===== src/rtl/hack_cpu_ctrl_pkg.sv =====
// Shared types and instruction field positions for the Hack
// control/datapath sequencer.
package cpu_pkg;

    localparam int DEF_DATA_W = 16;
    localparam int DEF_ADDR_W = 15;

    localparam int TYPE    = 15;
    localparam int ABIT    = 12;
    localparam int CTRL_HI = 11;
    localparam int CTRL_LO = 6;
    localparam int DEST_D1 = 5;
    localparam int DEST_D2 = 4;
    localparam int DEST_D3 = 3;
    localparam int JMP_HI  = 2;
    localparam int JMP_LO  = 0;
    localparam int JMP_W   = JMP_HI - JMP_LO + 1;
    localparam int CTRL_W  = CTRL_HI - CTRL_LO + 1;

    typedef enum logic [2:0] {
        FETCH,
        DECODE,
        MREAD,
        EXEC,
        MWRITE
    } state_t;

endpackage


===== src/rtl/hack_cpu_ctrl_jump_cond.sv =====
// Jump resolution from the jjj field and the ALU flags.
module jump_cond
    import cpu_pkg::*;
(
    input  logic [JMP_W-1:0] jjj,
    input  logic             zr,
    input  logic             ng,
    output logic             taken
);

    logic pos;

    assign pos   = ~ng & ~zr;
    assign taken = (jjj[2] & ng)
                 | (jjj[1] & zr)
                 | (jjj[0] & pos);

endmodule


===== src/rtl/hack_cpu_ctrl.sv =====
// Multi-cycle Hack sequencer: PC/A/D state, fetch, decode, M access
// and jump resolution; the ALU is an external combinational sibling.
module hack_cpu_ctrl
    import cpu_pkg::*;
#(
    parameter int DATA_W = DEF_DATA_W,
    parameter int ADDR_W = DEF_ADDR_W
)
(
    input  logic              i_clk,
    input  logic              i_rst_n,
    output logic              o_imem_req,
    output logic [ADDR_W-1:0] o_imem_addr,
    input  logic              i_imem_ack,
    input  logic [DATA_W-1:0] i_instr,
    output logic              o_dmem_req,
    output logic              o_dmem_we,
    output logic [ADDR_W-1:0] o_dmem_addr,
    output logic [DATA_W-1:0] o_dmem_wdata,
    input  logic              i_dmem_ack,
    input  logic [DATA_W-1:0] i_dmem_rdata,
    output logic [DATA_W-1:0] o_alu_x,
    output logic [DATA_W-1:0] o_alu_y,
    output logic [CTRL_W-1:0] o_alu_ctrl,
    input  logic [DATA_W-1:0] i_alu_out,
    input  logic              i_alu_zr,
    input  logic              i_alu_ng,
    output logic [ADDR_W-1:0] o_pc,
    output logic [DATA_W-1:0] o_areg,
    output logic [DATA_W-1:0] o_dreg
);

    state_t            state;
    logic [ADDR_W-1:0] pc;
    logic [DATA_W-1:0] areg;
    logic [DATA_W-1:0] dreg;
    logic [DATA_W-1:0] ir;
    logic [DATA_W-1:0] mlat;
    logic              dm_req;
    logic              dm_we;
    logic [ADDR_W-1:0] dm_addr;
    logic [DATA_W-1:0] dm_wdata;

    logic              exec;
    logic              taken;
    logic [ADDR_W-1:0] a_addr;
    logic [ADDR_W-1:0] pc_inc;

    assign exec   = (state == EXEC);
    assign a_addr = areg[ADDR_W-1:0];
    assign pc_inc = pc + ADDR_W'(1);

    jump_cond u_jump_cond (
        .jjj   (ir[JMP_HI:JMP_LO]),
        .zr    (i_alu_zr),
        .ng    (i_alu_ng),
        .taken (taken)
    );

    // Gated by reset so a sampled reset drops the fetch at once.
    assign o_imem_req  = i_rst_n & (state == FETCH);
    assign o_imem_addr = pc;

    assign o_dmem_req   = dm_req;
    assign o_dmem_we    = dm_we;
    assign o_dmem_addr  = dm_addr;
    assign o_dmem_wdata = dm_wdata;

    assign o_alu_ctrl = exec ? ir[CTRL_HI:CTRL_LO] : '0;
    assign o_alu_x    = exec ? dreg : '0;
    assign o_alu_y    = !exec     ? '0
                      : ir[ABIT] ? mlat
                      :            areg;

    assign o_pc   = pc;
    assign o_areg = areg;
    assign o_dreg = dreg;

    always_ff @(posedge i_clk) begin
        if (!i_rst_n) begin
            state    <= FETCH;
            pc       <= '0;
            areg     <= '0;
            dreg     <= '0;
            ir       <= '0;
            mlat     <= '0;
            dm_req   <= 1'b0;
            dm_we    <= 1'b0;
            dm_addr  <= '0;
            dm_wdata <= '0;
        end else begin
            unique case (state)
                FETCH: begin
                    if (i_imem_ack) begin
                        ir    <= i_instr;
                        state <= DECODE;
                    end
                end
                DECODE: begin
                    if (!ir[TYPE]) begin
                        areg  <= ir;
                        pc    <= pc_inc;
                        state <= FETCH;
                    end else if (ir[ABIT]) begin
                        dm_req  <= 1'b1;
                        dm_we   <= 1'b0;
                        dm_addr <= a_addr;
                        state   <= MREAD;
                    end else begin
                        state <= EXEC;
                    end
                end
                MREAD: begin
                    if (i_dmem_ack) begin
                        mlat   <= i_dmem_rdata;
                        dm_req <= 1'b0;
                        state  <= EXEC;
                    end
                end
                EXEC: begin
                    // Write address and jump target both use A before d1.
                    dm_addr  <= a_addr;
                    dm_wdata <= i_alu_out;
                    if (ir[DEST_D1]) areg <= i_alu_out;
                    if (ir[DEST_D2]) dreg <= i_alu_out;
                    pc <= taken ? a_addr : pc_inc;
                    if (ir[DEST_D3]) begin
                        dm_req <= 1'b1;
                        dm_we  <= 1'b1;
                        state  <= MWRITE;
                    end else begin
                        state <= FETCH;
                    end
                end
                MWRITE: begin
                    if (i_dmem_ack) begin
                        dm_req <= 1'b0;
                        dm_we  <= 1'b0;
                        state  <= FETCH;
                    end
                end
                default: state <= FETCH;
            endcase
        end
    end

endmodule


===== config.mk =====
export PLATFORM = asap7
export DESIGN_NAME = hack_cpu_ctrl
export DESIGN_NICKNAME = d
export VERILOG_FILES = /design/src/rtl/hack_cpu_ctrl_pkg.sv /design/src/rtl/hack_cpu_ctrl_jump_cond.sv /design/src/rtl/hack_cpu_ctrl.sv
export SDC_FILE = /design/constraint.sdc
export NUM_CORES = 1
export LEC_CHECK = 0
export BUFFER_PORTS_ARGS = -buffer_cell BUFx2_ASAP7_75t_R
export CORE_UTILIZATION = 53
export CORNER = BC
export DETAILED_ROUTE_END_ITERATION = 10
export HOLD_SLACK_MARGIN = 10.0
export PLACE_DENSITY = 0.94
export SLEW_MARGIN = 20
export SYNTH_ARGS = -nofsm -noshare
export SYNTH_HDL_FRONTEND = slang
export SYNTH_HIERARCHICAL = 1
export SYNTH_MINIMUM_KEEP_SIZE = 0
export SYNTH_SLANG_ARGS = --single-unit
export TNS_END_PERCENT = 30

===== constraint.sdc =====
# times in ps, capacitances in fF
create_clock -name i_clk -period 230 [get_ports i_clk]
set_input_delay 11.5 -clock i_clk [delete_from_list [all_inputs] [get_ports i_clk]]
set_output_delay 11.5 -clock i_clk [all_outputs]
set_load 1 [all_outputs]

==> flow_metrics.py, run 1 <==
metrics = {
    "timing": {
        "hold_ws_ps": 11.0,
        "hold_violations": 0,
        "drv_slew": 0,
        "finalCritPeriodShare_pct": 98.8,
        "worstMarginPinSlew_ps": 125,
        "fmaxAchievable_mhz": 4400,
        "layout_setup_ws_ps": 2.69,
        "min_period_ps": 227,
        "relSlewSlack_pct": 61.1,
        "clock-skew-final_ps": 5.82,
        "setup-violations-final": 0,
    },
    "critical_path": {
        "setup.worst_path.end_class": "output port",
        "cp.required_ps": 219,
        "worstSetupPathType": "reg -> out",
        "arrival_ps": 216,
        "cp_max_fo": 22,
        "critPathLaunchType": "flop",
    },
    "synthesis": {
        "synth_common_cells": "DFFHQNx1, NAND2x1, OA211x2",
        "synth_cell_types": 29,
        "ys_seq_area_share_pct": 40.9,
        "yosysMostFrequentCell": "DFFHQNx1",
        "netlist.top_cell.by_area": "DFFHQNx1",
        "syn-cell-area_um2": 81.9,
        "ys_top_cells_by_area": "DFFHQNx1, OA211x2, NAND2x1",
        "synthCells": 670,
        "ys.flop_type": "DFFHQNx1",
        "synth_warnings": 33,
        "ys_ff_latch": 115,
        "synth_top_area_share_pct": 40.9,
        "avgSynthCellArea_um2": 0.122,
        "async_flop_share_pct": 0,
        "synthesis.nets": 724,
    },
    "drt": {
        "vias": 8032,
        "drtPass1Iterations": 4,
        "postRouteAntennaNets": 0,
        "drtIter0Drc": 170,
        "wl_per_cell_um": 2.18,
        "dr_wl_m3_um": 1300,
        "m4_length_um": 266,
        "route.detailed.drc": 0,
        "drt-m2-wl_um": 749,
        "via_per_inst": 7.05,
        "wl_um": 2480,
    },
    "cells_and_area": {
        "layout-drive-gt1-share_pct": 59.9,
        "diodes": 0,
        "layout.nets": 1091,
        "filler_cell_count": 577,
        "final_util_pct": 77.9,
        "synthToLayoutAreaGrowth_pct": 42.9,
        "layoutNonFillerInstCount": 1140,
    },
    "clocking": {
        "cts_inserted_buffers": 17,
        "cts_tree": "done",
        "clk_pin_slew_worst_paths_ps": 11,
        "clockRootBuffer": "BUFx4",
        "cts.sinks": 115,
        "clk_path_buf_depth": 2,
        "h-tree-depth": 4,
        "insertion_delay_ps": 63,
    },
    "grt": {
        "overflow": 0,
        "grt_pass1_wl_um": 3630,
        "grt_pass1_vias": 7297,
        "grtUsageTotal_pct": 13.7,
        "grt_start_max_net_pins": 48,
    },
    "placed_design": {
        "routabilityCongestion": 0.560,
        "port_buffers": 187,
        "placed_cells": 899,
        "preCtsSetupSlack_ps": 28.2,
        "dp_hpwl_um": 1420,
    },
    "floorplan": {
        "core_um2": 150,
        "die_h_um": 14.4,
        "placementRows": 45,
        "start_util_pct": 54.5,
        "pin_count": 188,
        "die_w_um": 14.4,
        "die_area_um2": 208,
    },
    "power_and_ir_drop": {
        "max-vdd-ir-drop_v": 0.00658,
        "powerDensity_nw_per_um2": 18100,
        "p_leak_uw": 0.0824,
    },
    "worst_hold_path": {
        "worstHoldPathType": "in -> reg",
    },
    "outcome": {
        "status": "finished, final reports clean",
    },
    "run": {
        "drv_cap": 0,
    },
}
==> layout by cell type, fill, tap and decap left out, types with 2 or more instances in the layout <==
cell,instances
BUFx2,391
DFFHQNx1,113
NAND2x1,103
OA211x2,103
INVx1,91
AO21x1,41
AND2x2,37
OA21x2,17
BUFx10,17
AND3x1,15
BUFx3,15
OR2x2,12
NOR2x1,11
OR3x1,9
OR4x1,9
BUFx6f,9
AO32x1,8
AND4x1,6
BUFx12,6
OAI21x1,5
INVx3,4
INVx2,3
AOI21x1,3
AOI221x1,3
OR5x1,2
BUFx4,2
BUFx4f,2
DFFHQNx2,2
==> sequential cells by signal, indices dropped and copies added, names as in the netlist, 3 cells and up <==
signal,flops
ir,16
mlat,16
o_areg,16
o_dmem_wdata,16
o_dreg,16
o_dmem_addr,15
o_imem_addr,15
state,3
==> power breakdown <==
group / total, µW / switching, µW / internal (µW)
clock network: 1010 / 329 / 682
logic: 283 / 129 / 155
registers: 821 / 26.2 / 795
total: 2120 / 484 / 1630
==> metal layers <==
layer | vias up | global-route usage (%) | share of wire, %
M5 | 0 | 6.07 | 6.5
M2 | 4165 | 26.4 | 30
M6 | 0 | 0 | 0
M4 | 181 | 3.64 | 11
M7 | - | 0 | 0
M3 | 717 | 30.4 | 52
M1 | 2969 | - | -
==> critical path, cell delays in order, from the launching register on <==
cell and delay, ps:
DFFHQNx2 44, BUFx3 21, OR3x1 29, BUFx10 26
NOR2x1 11, BUFx2 16
==> path summary, 6_finish.rpt <==
path	from	end	slack (ps)	cells past startpoint
setup / recovery	state[0]$_SDFFE_PN0P_	o_alu_ctrl[3]	3	5
hold / removal	i_dmem_ack	o_dmem_req$_SDFFE_PN0P_	11	6
setup reg to reg	state[2]$_SDFFE_PN0P_	ir[1]$_SDFFE_PN0P_	6	7
hold reg to reg	o_imem_addr[11]$_SDFFE_PN0P_	o_imem_addr[11]$_SDFFE_PN0P_	46	1
==> kinds of logic after synthesis <==
| family | after synthesis | synth area share, % |
|---|---|---|
| compound gates | 183 | 24.8 |
| xor+xnor | 1 | 0.196 |
| buf+inv | 162 | 11.2 |
| flops | 115 | 40.9 |
| simple gates | 209 | 22.8 |
==> what timing repair did <==
item                                   in CTS  in global routing
setup buffers                               2                  4
endpoints found under the hold margin      93                 15
resized for setup                           9                 10
cloned                                      0                  1
setup endpoints to repair                  32                 38
hold buffers                              187                 15
==> stage by stage <==
step | cell area (µm²) | TNS (ps) | total power, µW
after global placement | 95.2 | 0 | 1040
after CTS | 115 | 0 | 2090
after floorplan | 81.9 | 0 | 986
final | 117 | 0 | 2120
after global routing | 117 | -17.2 | 2150
after detailed placement | 95.2 | 0 | 1040
==> cell type report <==
| type | count | area, µm² | share of cell area (%) |
|---|---|---|---|
| inverter | 94 | 4.16 | 3.55 |
| clock inverter | 4 | 0.292 | 0.249 |
| clock buffer | 28 | 5.58 | 4.77 |
| sequential | 115 | 33.6 | 28.7 |
| tap | 90 | 2.62 | 2.24 |
| multi-input combinational | 393 | 39.3 | 33.6 |
| timing repair buffer | 416 | 31.6 | 27.0 |
Note: power is estimated with default switching activity, not from simulation.
==> inputs of run 2 (changes only) <==
--- a/config.mk
+++ b/config.mk
@@ -5,8 +5,10 @@
 export SDC_FILE = /design/constraint.sdc
 export NUM_CORES = 1
 export LEC_CHECK = 0
+export ABC_AREA = 1
 export BUFFER_PORTS_ARGS = -buffer_cell BUFx2_ASAP7_75t_R
-export CORE_UTILIZATION = 53
+export CORE_ASPECT_RATIO = 1.5
+export CORE_UTILIZATION = 54
 export CORNER = BC
 export DETAILED_ROUTE_END_ITERATION = 10
 export HOLD_SLACK_MARGIN = 10.0
==> flow_metrics.py, run 2 <==
metrics = {
    "critical_path": {
        "setup.worst_path.end_class": "output port",
        "cp.required_ps": 219,
        "critPathLaunchType": "input port",
        "worst_path_max_delay_cell": "AND2x2",
        "arrival_ps": 217,
        "worstPathCellList": "BUFx2 > BUFx2 > BUFx6f > AND2x2 > BUFx2",
        "cp_slowest_stage_delay_ps": 51,
        "cp_max_fo": 92,
        "cp_common_cell": "BUFx2",
        "worstSetupPathType": "in -> out",
        "reg2reg_depth": 7,
    },
    "drt": {
        "vias": 8477,
        "postRouteAntennaNets": 0,
        "m4_length_um": 354,
        "wl_um": 2860,
        "via_per_inst": 7.05,
        "drtIter0Drc": 192,
        "drt-m2-wl_um": 776,
        "dr_wl_m3_um": 1500,
        "route.detailed.drc": 0,
        "wl_per_cell_um": 2.38,
        "drtPass1Iterations": 4,
    },
    "floorplan": {
        "die_area_um2": 216,
        "die_h_um": 17.5,
        "start_util_pct": 54.8,
        "die_w_um": 12.3,
        "placementRows": 57,
        "core_um2": 158,
        "pin_count": 188,
    },
    "cells_and_area": {
        "synthToLayoutAreaGrowth_pct": 40.1,
        "mostFrequentLayoutCells": "BUFx2, DFFHQNx1, INVx1",
        "layout.nets": 1129,
        "layout_commonest_cell": "BUFx2",
        "stdcell_area_um2": 121,
        "diodes": 0,
        "layout-drive-gt1-share_pct": 53.8,
    },
    "timing": {
        "clock-skew-final_ps": 4.12,
        "rsz0062_at_grt": "false",
        "drv_slew": 0,
        "finalCritPeriodShare_pct": 99.5,
        "hold_ws_ps": 11.3,
        "setup-violations-final": 0,
        "worstMarginPinSlew_ps": 311,
        "relSlewSlack_pct": 2.92,
        "fmaxAchievable_mhz": 4370,
        "hold_violations": 0,
        "setup_tns_ps": 0,
        "min_period_ps": 229,
    },
    "synthesis": {
        "yosysMostFrequentCell": "DFFHQNx1",
        "synth_warnings": 33,
        "ys_seq_area_share_pct": 38.8,
        "synth_common_cells": "DFFHQNx1, INVx1, NAND2x1, OA21x2, AO21x1",
        "avgSynthCellArea_um2": 0.120,
        "synthCells": 721,
        "syn-cell-area_um2": 86.5,
        "synth_top_area_share_pct": 38.8,
        "synth_cell_types": 29,
        "ys.flop_type": "DFFHQNx1",
        "ys_top_cells_by_area": "DFFHQNx1, OA21x2, NAND2x1",
        "ys_ff_latch": 115,
        "async_flop_share_pct": 0,
        "synthesis.nets": 775,
        "netlist.top_cell.by_area": "DFFHQNx1",
    },
    "placed_design": {
        "dp_hpwl_um": 1620,
        "port_buffers": 187,
        "routabilityCongestion": 0.555,
        "placed_area_um2": 100,
    },
    "clocking": {
        "cts_tree": "done",
        "clk_pin_slew_worst_paths_ps": 13,
        "h-tree-depth": 4,
        "cts.sinks": 115,
        "clockRootBuffer": "BUFx4",
        "insertion_delay_ps": 62,
        "cts_inserted_buffers": 17,
        "clk_path_buf_depth": 2,
    },
    "worst_hold_path": {
        "holdPathStages": 5,
        "worstHoldPathType": "in -> reg",
    },
    "power_and_ir_drop": {
        "p_leak_uw": 0.0811,
        "powerDensity_nw_per_um2": 19200,
        "max-vdd-ir-drop_v": 0.00908,
    },
    "grt": {
        "grt_pass1_vias": 8143,
        "overflow": 0,
        "grt_start_max_net_pins": 93,
        "grt_pass1_wl_um": 4260,
        "grtUsageTotal_pct": 15.8,
    },
    "outcome": {
        "status": "finished, final reports clean",
    },
    "run": {
        "drv_cap": 0,
    },
}
run 2: changes by cell type after synthesis, moves of 14 or more:
cell / previous run / this run
NAND2x1: 103 / 64
OA211x2: 103 / 48
AO21x1: 41 / 55
AOI21x1: 3 / 34
NOR2x1: 11 / 53
AND3x1: 16 / 38
OA21x2: 17 / 64
AND2x2: 37 / 23
INVx1: 93 / 109
run 2: logic make-up after synthesis:
family,after synthesis,share of synthesized area [%]
compound gates,225,27.8
simple gates,203,21.5
buf+inv,178,11.9
flops,115,38.8
run 2: path summary, 6_finish.rpt:
kind / from / to / slack [ps]
setup / recovery: i_rst_n / o_imem_req / 1
hold / removal: i_alu_out[8] / o_dreg[8]$_SDFFE_PN0P_ / 11
setup reg to reg: state[1]$_SDFFE_PN0P_ / mlat[8]$_SDFFE_PN0P_ / 12
hold reg to reg: o_areg[2]$_SDFFE_PN0P_ / o_areg[2]$_SDFFE_PN0P_ / 36
run 2: per-layer routing:
metal	GRT usage [%]	share of wire, %	vias to the layer above
M4	5.46	12	203
M5	7.94	7.8	0
M7	0	0	-
M6	0	0	0
M2	28.2	27	4347
M3	35.1	53	866
M1	-	-	3061
run 2: what timing repair did:
action                                  in CTS  in global routing
hold buffers                               190                  2
cloned                                       0                  0
hold endpoints to repair                    85                  2
setup buffers                                0                  3
endpoints found under the setup margin       6                 37
gates resized for setup                      3                  6
pin swaps                                    0                  1
run 2: where the power goes:
part / internal [µW] / switching (µW) / total (µW) / leakage (µW)
logic: 180 / 188 / 368 / 0.0558
clock network: 764 / 361 / 1120 / 0.00625
registers: 806 / 32.0 / 838 / 0.0190
total: 1750 / 580 / 2330 / 0.0811
run 2: layout make-up:
| type | count | area [µm²] |
|---|---|---|
| multi-input combinational | 428 | 42.7 |
| fill | 554 | 36.8 |
| sequential | 115 | 33.6 |
| timing repair buffer | 401 | 30.0 |
| clock buffer | 26 | 6.05 |
| inverter | 112 | 5.00 |
| tap | 114 | 3.32 |
| clock inverter | 6 | 0.496 |
run 2: worst max-delay path, delay by kind of cell:
kind,cells,cell delay (ps)
and+or+nand+nor,1,51
buffers and inverters,4,60
run 2: stage by stage:
stage	cells	power [µW]	worst slack, ps	utilization, %
after global routing	1202	2350	1.00	76.7
after floorplan	721	1070	42.1	-
after global placement	975	1130	29.0	63.4
final	1202	2330	1.21	76.7
after detailed placement	975	1130	28.5	63.4
after CTS	1197	2290	0.183	76.4
==> inputs of run 3 (changes only) <==
--- a/config.mk
+++ b/config.mk
@@ -8,12 +8,11 @@
 export ABC_AREA = 1
 export BUFFER_PORTS_ARGS = -buffer_cell BUFx2_ASAP7_75t_R
 export CORE_ASPECT_RATIO = 1.5
-export CORE_UTILIZATION = 54
+export CORE_UTILIZATION = 23
 export CORNER = BC
 export DETAILED_ROUTE_END_ITERATION = 10
 export HOLD_SLACK_MARGIN = 10.0
-export PLACE_DENSITY = 0.94
-export SLEW_MARGIN = 20
+export PLACE_DENSITY = 0.55
 export SYNTH_ARGS = -nofsm -noshare
 export SYNTH_HDL_FRONTEND = slang
 export SYNTH_HIERARCHICAL = 1
==> flow_metrics.py, run 3 (synthesized netlist as in run 2, its figures left out) <==
metrics = {
    "drt": {
        "route.detailed.drc": 0,
        "wl_per_cell_um": 2.19,
        "via_per_inst": 6.11,
        "drtPass1Iterations": 3,
        "dr_wl_m3_um": 1460,
        "m4_length_um": 203,
        "vias": 7733,
        "drtIter0Drc": 88,
        "drt-m2-wl_um": 1030,
        "wl_um": 2770,
        "postRouteAntennaNets": 0,
    },
    "timing": {
        "drv_slew": 0,
        "relSlewSlack_pct": 64.5,
        "hold_ws_ps": 10.8,
        "worstMarginPinSlew_ps": 114,
        "clock-skew-final_ps": 7.41,
        "setup-violations-final": 0,
        "fmaxAchievable_mhz": 4460,
        "min_period_ps": 224,
        "finalCritPeriodShare_pct": 97.6,
        "layout_setup_ws_ps": 5.53,
        "hold_violations": 0,
    },
    "placed_design": {
        "preCtsSetupSlack_ps": 31.9,
        "port_buffers": 187,
        "routabilityCongestion": 0.541,
        "placed_cells": 1034,
        "dp_hpwl_um": 2010,
    },
    "critical_path": {
        "arrival_ps": 213,
        "endpoint": "o_alu_y[4]",
        "worst_path_max_delay_cell": "DFFHQNx1",
        "worstReg2RegStart": "state[1]$_SDFFE_PN0P_",
        "cp-startpoint": "state[1]$_SDFFE_PN0P_",
        "reg2reg_slack_ps": 22,
        "reg2reg_depth": 7,
        "critPathLaunchType": "flop",
        "setup.worst_path.end_class": "output port",
        "cp.required_ps": 219,
        "worstPathCellList": "BUFx4f > NOR2x2 > BUFx6f > AND2x2 > BUFx2",
        "cp_max_fo": 20,
        "worstSetupPathType": "reg -> out",
        "cp_slowest_stage_delay_ps": 45,
        "worstReg2RegEnd": "ir[9]$_SDFFE_PN0P_",
    },
    "cells_and_area": {
        "layout_commonest_cell": "BUFx2",
        "layout.nets": 1132,
        "mostFrequentLayoutCells": "BUFx2, DFFHQNx1, INVx1",
        "diodes": 0,
        "synthToLayoutAreaGrowth_pct": 44.8,
        "filler_cell_count": 1748,
        "layout-drive-gt1-share_pct": 53.6,
        "final_util_pct": 33.8,
        "layoutNonFillerInstCount": 1265,
    },
    "floorplan": {
        "start_util_pct": 23.4,
        "core_um2": 370,
        "die_w_um": 17.8,
        "pin_count": 188,
        "die_area_um2": 459,
        "die_h_um": 25.8,
        "placementRows": 87,
    },
    "power_and_ir_drop": {
        "combPwrFrac_pct": 14.1,
        "clockPowerShare_pct": 53.0,
        "switching_power_uw": 676,
        "seqPwrFrac_pct": 32.9,
        "power.internal_uw": 1870,
        "p_leak_uw": 0.0824,
        "powerDensity_nw_per_um2": 20300,
        "p_sw_share_pct": 26.6,
        "max-vdd-ir-drop_v": 0.00857,
    },
    "clocking": {
        "h-tree-depth": 4,
        "clk_path_buf_depth": 2,
        "insertion_delay_ps": 62,
        "cts_tree": "done",
        "clockRootBuffer": "BUFx8",
        "cts.sinks": 115,
        "clk_pin_slew_worst_paths_ps": 11,
        "cts_inserted_buffers": 17,
    },
    "worst_hold_path": {
        "worstHoldPathType": "in -> reg",
    },
    "run": {
        "drv_cap": 0,
    },
    "grt": {
        "grt_pass1_wl_um": 4130,
        "grt_pass1_vias": 7385,
        "overflow": 0,
        "grtUsageTotal_pct": 7.29,
        "grt_start_max_net_pins": 93,
    },
    "outcome": {
        "status": "finished, final reports clean",
    },
}
[run 3: repair_timing]
item                                   in CTS  in global routing
gates resized for setup                     5                  4
setup endpoints to repair                  19                 21
setup buffers                               0                  1
pin swaps                                   0                  3
endpoints found under the hold margin      85                  5
hold buffers                              193                  5
[run 3: critical path: cells and delay by family, from the launching register on]
kind | cells | cell delay (ps)
buffers and inverters | 3 | 60
AND/OR/NAND/NOR | 2 | 38
flip-flops | 1 | 45
[run 3: cell type report]
class	instances	area [µm²]	share of cell area [%]
Multi-Input combinational cell	428	42.7	34.1
Sequential cell	115	33.6	26.8
Timing Repair Buffer	404	30.2	24.1
Clock buffer	21	6.69	5.34
Tap cell	174	5.07	4.05
Inverter	112	4.99	3.98
Clock inverter	11	2.06	1.64
[run 3: how the worst min path moves through the flow]
stage / from / to / slack (ps) / depth (start not counted)
after CTS: i_alu_out[12] / o_dreg[12]$_SDFFE_PN0P_ / 10 / 6
final: i_alu_out[4] / o_dreg[4]$_SDFFE_PN0P_ / 11 / 5
after global routing: i_alu_out[4] / o_dreg[4]$_SDFFE_PN0P_ / 10 / 5
after floorplan: i_alu_out[15] / o_dmem_wdata[15]$_SDFFE_PN0P_ / 18 / 2
after global placement: i_instr[8] / ir[8]$_SDFFE_PN0P_ / 34 / 2
after detailed placement: i_instr[11] / ir[11]$_SDFFE_PN0P_ / 34 / 2
[run 3: power groups by stage]
stage	Sequential [µW]	Combinational, µW	Clock, µW
floorplan	851	216	0
global placement	857	288	0
detailed placement	857	288	0
CTS	837	357	1360
global route	837	377	1390
finish	836	359	1350
[run 3: layer usage]
metal / share of wire, % / global-route usage, %
M7: 0 / 0
M6: 0 / 0
M5: 2.9 / 2.09
M4: 7.3 / 2.42
M3: 53 / 15.8
M2: 37 / 14.9
[run 3: through the flow]
stage	cell area [µm²]	power, µW	TNS (ps)
floorplan	86.5	1070	0
global placement	102	1150	0
detailed placement	102	1150	0
CTS	125	2550	0
global route	125	2600	-0.0325
finish	125	2540	0
